<file path="src/rtl/mem_arbiter_pkg.sv">
// Shared constants for the memory arbiter: FSM encoding, owner ids, default latency
// and the round-robin pick helper.
package mem_arbiter_pkg;

   localparam logic [1:0] ST_IDLE   = 2'b00;
   localparam logic [1:0] ST_ACCESS = 2'b01;
   localparam logic [1:0] ST_DONE   = 2'b10;

   localparam logic OWN_CPU    = 1'b0;
   localparam logic OWN_LOADER = 1'b1;

   localparam int MEM_LAT_DEF = 2;

   // Round-robin choice between two requesters; on contention the one that did not go last wins.
   function automatic logic rr_pick(input logic r0, input logic r1, input logic last_owner);
      logic win;
      if (r0 && r1) begin
         win = ~last_owner;
      end else if (r1) begin
         win = OWN_LOADER;
      end else begin
         win = OWN_CPU;
      end
      return win;
   endfunction

endpackage

</file>
<file path="src/rtl/mem_arbiter_latency_counter.sv">
// Loadable down-counter that times the memory access window; zero marks the final
// ACCESS cycle.
module arb_latency_counter #(
   parameter int CNT_W = 2
) (
   input  logic             clock,
   input  logic             reset,
   input  logic             load,
   input  logic [CNT_W-1:0] load_val,
   input  logic             dec,
   output logic             zero
);

   logic [CNT_W-1:0] count_r;

   // Count register: load wins over decrement, and the count never wraps below zero.
   always_ff @(posedge clock) begin
      if (reset) begin
         count_r <= {CNT_W{1'b0}};
      end else if (load) begin
         count_r <= load_val;
      end else if (dec && (count_r != {CNT_W{1'b0}})) begin
         count_r <= count_r - CNT_W'(1);
      end else begin
         count_r <= count_r;
      end
   end

   assign zero = (count_r == {CNT_W{1'b0}});

endmodule

</file>
<file path="src/rtl/mem_arbiter.sv">
// Two-requester round-robin arbiter for the shared unified memory: CPU control path
// (requester 0) and boot/IO loader (requester 1).
module mem_arbiter
   import mem_arbiter_pkg::*;
#(
   parameter int ADDR_W  = 16,
   parameter int DATA_W  = 16,
   parameter int MEM_LAT = MEM_LAT_DEF
) (
   input  logic              clock,
   input  logic              reset,
   input  logic              req0,
   input  logic              we0,
   input  logic [ADDR_W-1:0] addr0,
   input  logic [DATA_W-1:0] wdata0,
   output logic              ack0,
   input  logic              req1,
   input  logic              we1,
   input  logic [ADDR_W-1:0] addr1,
   input  logic [DATA_W-1:0] wdata1,
   output logic              ack1,
   output logic [DATA_W-1:0] rdata,
   output logic [ADDR_W-1:0] mem_addr,
   output logic [DATA_W-1:0] mem_wdata,
   output logic              mem_we,
   input  logic [DATA_W-1:0] mem_rdata,
   output logic              grant,
   output logic              busy
);

   localparam int CNT_W = $clog2(MEM_LAT) + 1;
   localparam logic [CNT_W-1:0] LAT_LOAD = CNT_W'(MEM_LAT - 1);

   logic [1:0]        state_r;
   logic [1:0]        next_state_s;
   logic              last_owner_r;
   logic              grant_r;
   logic              busy_r;
   logic              ack0_r;
   logic              ack1_r;
   logic              mem_we_r;
   logic [ADDR_W-1:0] mem_addr_r;
   logic [DATA_W-1:0] mem_wdata_r;
   logic [DATA_W-1:0] rdata_r;

   logic              any_req_s;
   logic              winner_s;
   logic              cnt_load_s;
   logic              cnt_dec_s;
   logic              cnt_zero_s;

   assign any_req_s = req0 | req1;
   assign winner_s  = rr_pick(req0, req1, last_owner_r);

   arb_latency_counter #(
      .CNT_W (CNT_W)
   ) u_lat_cnt (
      .clock    (clock),
      .reset    (reset),
      .load     (cnt_load_s),
      .load_val (LAT_LOAD),
      .dec      (cnt_dec_s),
      .zero     (cnt_zero_s)
   );

   // Next-state and counter control.
   always_comb begin
      next_state_s = state_r;
      cnt_load_s   = 1'b0;
      cnt_dec_s    = 1'b0;
      case (state_r)
         ST_IDLE: begin
            if (any_req_s) begin
               next_state_s = ST_ACCESS;
               cnt_load_s   = 1'b1;
            end else begin
               next_state_s = ST_IDLE;
            end
         end
         ST_ACCESS: begin
            if (cnt_zero_s) begin
               next_state_s = ST_DONE;
            end else begin
               cnt_dec_s    = 1'b1;
            end
         end
         ST_DONE: begin
            next_state_s = ST_IDLE;
         end
         default: begin
            next_state_s = ST_IDLE;
         end
      endcase
   end

   // State, round-robin pointer and all registered outputs.
   always_ff @(posedge clock) begin
      if (reset) begin
         state_r      <= ST_IDLE;
         last_owner_r <= OWN_LOADER;
         grant_r      <= OWN_CPU;
         busy_r       <= 1'b0;
         ack0_r       <= 1'b0;
         ack1_r       <= 1'b0;
         mem_we_r     <= 1'b0;
         mem_addr_r   <= {ADDR_W{1'b0}};
         mem_wdata_r  <= {DATA_W{1'b0}};
         rdata_r      <= {DATA_W{1'b0}};
      end else begin
         state_r <= next_state_s;
         busy_r  <= (next_state_s != ST_IDLE);
         ack0_r  <= 1'b0;
         ack1_r  <= 1'b0;
         case (state_r)
            ST_IDLE: begin
               if (any_req_s) begin
                  grant_r      <= winner_s;
                  last_owner_r <= winner_s;
                  mem_we_r     <= (winner_s == OWN_LOADER) ? we1    : we0;
                  mem_addr_r   <= (winner_s == OWN_LOADER) ? addr1  : addr0;
                  mem_wdata_r  <= (winner_s == OWN_LOADER) ? wdata1 : wdata0;
               end else begin
                  mem_we_r     <= 1'b0;
               end
            end
            ST_ACCESS: begin
               if (cnt_zero_s) begin
                  // mem_we_r still carries the latched op here, so it tells read from write.
                  if (!mem_we_r) begin
                     rdata_r <= mem_rdata;
                  end else begin
                     rdata_r <= rdata_r;
                  end
                  mem_we_r <= 1'b0;
                  ack0_r   <= (grant_r == OWN_CPU);
                  ack1_r   <= (grant_r == OWN_LOADER);
               end else begin
                  mem_we_r <= mem_we_r;
               end
            end
            ST_DONE: begin
               mem_we_r <= 1'b0;
            end
            default: begin
               mem_we_r <= 1'b0;
            end
         endcase
      end
   end

   assign ack0      = ack0_r;
   assign ack1      = ack1_r;
   assign rdata     = rdata_r;
   assign mem_addr  = mem_addr_r;
   assign mem_wdata = mem_wdata_r;
   assign mem_we    = mem_we_r;
   assign grant     = grant_r;
   assign busy      = busy_r;

endmodule

</file>
<file path="config.mk">
export PLATFORM = asap7
export DESIGN_NAME = mem_arbiter
export DESIGN_NICKNAME = d
export VERILOG_FILES = /design/src/rtl/mem_arbiter_pkg.sv /design/src/rtl/mem_arbiter_latency_counter.sv /design/src/rtl/mem_arbiter.sv
export SDC_FILE = /design/constraint.sdc
export NUM_CORES = 1
export LEC_CHECK = 0
export BUFFER_PORTS_ARGS = -buffer_cell BUFx2_ASAP7_75t_R
export CORE_MARGIN = 1
export CORE_UTILIZATION = 50
export CORNER = TC
export CTS_BUF_LIST = BUFx8_ASAP7_75t_R
export CTS_CLUSTER_DIAMETER = 25
export DETAILED_ROUTE_END_ITERATION = 10
export PLACE_DENSITY = 0.91
export SYNTH_ARGS = -nofsm -noshare
export SYNTH_HDL_FRONTEND = slang
export SYNTH_SLANG_ARGS = --single-unit
</file>
<file path="constraint.sdc">
# times in ps, capacitances in fF
create_clock -name clock -period 378 [get_ports clock]
set_clock_uncertainty 5 [all_clocks]
set_input_delay 37.8 -clock clock [delete_from_list [all_inputs] [get_ports clock]]
set_output_delay 37.8 -clock clock [all_outputs]
set_load 10 [all_outputs]
</file>
==> metrics.cfg <==
[outcome]
status = complete, no violations

[setup_path]
cpMaxStageDelayCell = OR4x2
path_class = reg -> reg
timing.critical_path.cells = INVx1 > OR4x2 > NAND2x1 > OA211x2
cp_num_buf_inv = 1
path_max_fanout = 32
critPathLaunchType = register
critical_path.max_stage_delay_ps = 96
worstSetupStartpoint = state_r[1]$_SDFF_PP0_
crit_cells = 4
cp.arrival_ps = 303
rr_endpoint = rdata[3]$_SDFFE_PP0P_
worstSetupEndpointType = register
cpLargestDelayFamily = simple AND/OR/NAND/NOR gates
crit_path_end = rdata[3]$_SDFFE_PP0P_
timing.rr.start = state_r[1]$_SDFF_PP0_
r2r_setup_slack_ps = 109
reg2regPathDepth = 4
required_ps = 412

[clocking]
cts.repair.resized = 0
cts_setup_buffers = 0
cts.hold.buffers_added = 1
cts_tree = done
clkSinkCount = 58
path_clk_slew_ps = 15
cts-root-buf = BUFx8
numCtsBuffers = 9
clockBufferDepth = 2
h-tree-depth = 3
insertion_delay_ps = 51

[synthesis]
synth_cell_types = 21
synth.net_count = 414
yosysTopAreaCell = DFFHQNx1
async_flop_share_pct = 0
synth_compound_area_share_pct = 32.1
avgSynthCellArea_um2 = 0.121
ys.flop_type = DFFHQNx1
synth_fa_ha_area_share_pct = 0
netlist_area_um2 = 39.6
synth-seq-area-share_pct = 42.8
ys_seq_elements = 58
synth_comb_area_leader = compound AO/OA/AOI/OAI gates
ys_warn_count = 1
synth_top_area_share_pct = 42.8
syn_inst = 328
synthSimpleGateAreaFrac_pct = 13.9
synth_xor_xnor_area_share_pct = 0
synth_top_cells_by_area = DFFHQNx1 (43%), OA21x2 (18%), AND2x2 (8.2%), AO21x1 (8.0%), INVx1 (6.6%)

[place]
dpl.hpwl_um = 695
placed_area_um2 = 50.0
place_inst = 513
io_buffers = 138
gp_congestion = 0.553

[routing]
vias = 3232
wl_per_cell_um = 1.70
drtPass1Iterations = 3
drt_iter0_drc = 98
ant_nets = 0
drc = 0
avgViaCountPerCell = 6.10
wirelength_um = 900

[power_and_ir_drop]
p_per_area_nw_per_um2 = 11300
p_leak_nw = 46.7
max-vdd-ir-drop_mv = 3.37

[timing]
period_minus_slack_ps = 269
hold_slack_ps = 11.1
drv_slew = 0
hold_viol = 0
slew_headroom_pct = 55.9
finalSetupViolCount = 0
finalCritPeriodShare_pct = 71.2
tightest_slew_ps = 141
fmax_ghz = 3.71
rsz0062_at_grt = false
finalSetupTns_ps = 0

[die]
num_io_pins = 139
die_h_um = 10.9
die_x_um = 10.9
dieArea_um2 = 119
initial_core_util_pct = 51.7
rows = 32
core_area_um2 = 76.5

[final_layout]
final_cells = 530
antenna_cells = 0
final_area_um2 = 52.1
area_growth_pct = 31.8
drive_gt1_share_pct = 60.7
nets = 547

[hold_path]
hp-class = in -> reg
min_from = reset

[global_routing]
grt_pass1_vias = 3322
grt_max_degree = 39
gr-usage-all-layers_pct = 9.67
grt_pass1_wl_um = 1490
gr-total-overflow = 0

[flow_run]
drv_cap = 0

-- registers in the layout (all words and copies together), names as in the netlist --
register and cells:
grant 1, mem_wdata 16, u_lat_cnt.count_r 2, state_r 2, ack1 1, mem_addr 16
rdata 16, ack0 1, mem_we 1, last_owner_r 1, busy 1
-- metal layers --
metal	vias up	part of all wire, %	wire [µm]	track usage, %
M1	1326	-	-	-
M2	1588	35	315	19.4
M3	240	45	407	18.1
M4	78	13	119	5.52
M5	0	6.3	57	4.65
M6	0	0	0	0
M7	-	0	0	0
-- layout by cell type (no fill, tap or decap) --
master / n
OR4x1: 1
BUFx8: 9
DFFHQNx1: 58
BUFx2: 139
OAI21x1: 1
AND4x1: 1
AND3x1: 2
INVx1: 61
AND2x2: 37
AO21x1: 36
INVx4: 1
NAND2x1: 19
INVx3: 1
OR4x2: 1
OA211x2: 18
NOR2x1: 1
AO32x1: 1
OA21x2: 68
INVx2: 5
OAI22x1: 1
BUFx3: 4
AOI21x1: 1
-- final cells by class --
class / instances / area (µm²)
Fill cell: 417 / 24.4
Clock inverter: 7 / 0.437
Multi-Input combinational cell: 188 / 18.2
Timing Repair Buffer: 143 / 10.5
Clock buffer: 9 / 1.57
Tap cell: 64 / 1.87
Sequential cell: 58 / 16.9
Inverter: 61 / 2.68
-- power breakdown --
group	leakage (nW)	internal, W	switching, W
clock	2.56	0.0000858	0.0000700
sequential	13.1	0.000214	0.00000983
combinational	31.0	0.0000819	0.000130
-- logic make-up after synthesis --
logic type,after synthesis
compound gates,126
buf+inv,82
simple gates,62
flops,58
-- worst min path at each step --
stage	end	slack [ps]	cells past startpoint
2_1_floorplan	u_lat_cnt.count_r[0]$_SDFFE_PP0P_	28	1
3_3_place_gp	u_lat_cnt.count_r[0]$_SDFFE_PP0P_	50	2
5_1_grt	u_lat_cnt.count_r[0]$_SDFFE_PP0P_	10	3
6_report	u_lat_cnt.count_r[0]$_SDFFE_PP0P_	11	3
4_1_cts	u_lat_cnt.count_r[0]$_SDFFE_PP0P_	11	3
3_5_place_dp	u_lat_cnt.count_r[0]$_SDFFE_PP0P_	51	2
-- synth_stat cells, drive strengths merged, types with 2 or more instances --
cell,n
AND2,37
AND3,2
AO21,36
BUF,21
DFFHQN,58
INV,61
NAND2,19
OA21,68
OA211,18
OR4,2
-- tightest hold or removal path: cells and delay by family --
kind	cells	cell delay (ps)
AOI/OAI and AO/OA	1	9
buffers and inverters	2	34
-- metrics by stage --
step	total power, W	util, %	setup slack (ps)
2_1_floorplan	0.000399	-	151
4_1_cts	0.000593	68.1	112
6_report	0.000591	68.1	109
5_1_grt	0.000608	68.1	98.7
3_3_place_gp	0.000438	65.4	120
3_5_place_dp	0.000440	65.4	111
Note: power is estimated with default switching activity, not from simulation.
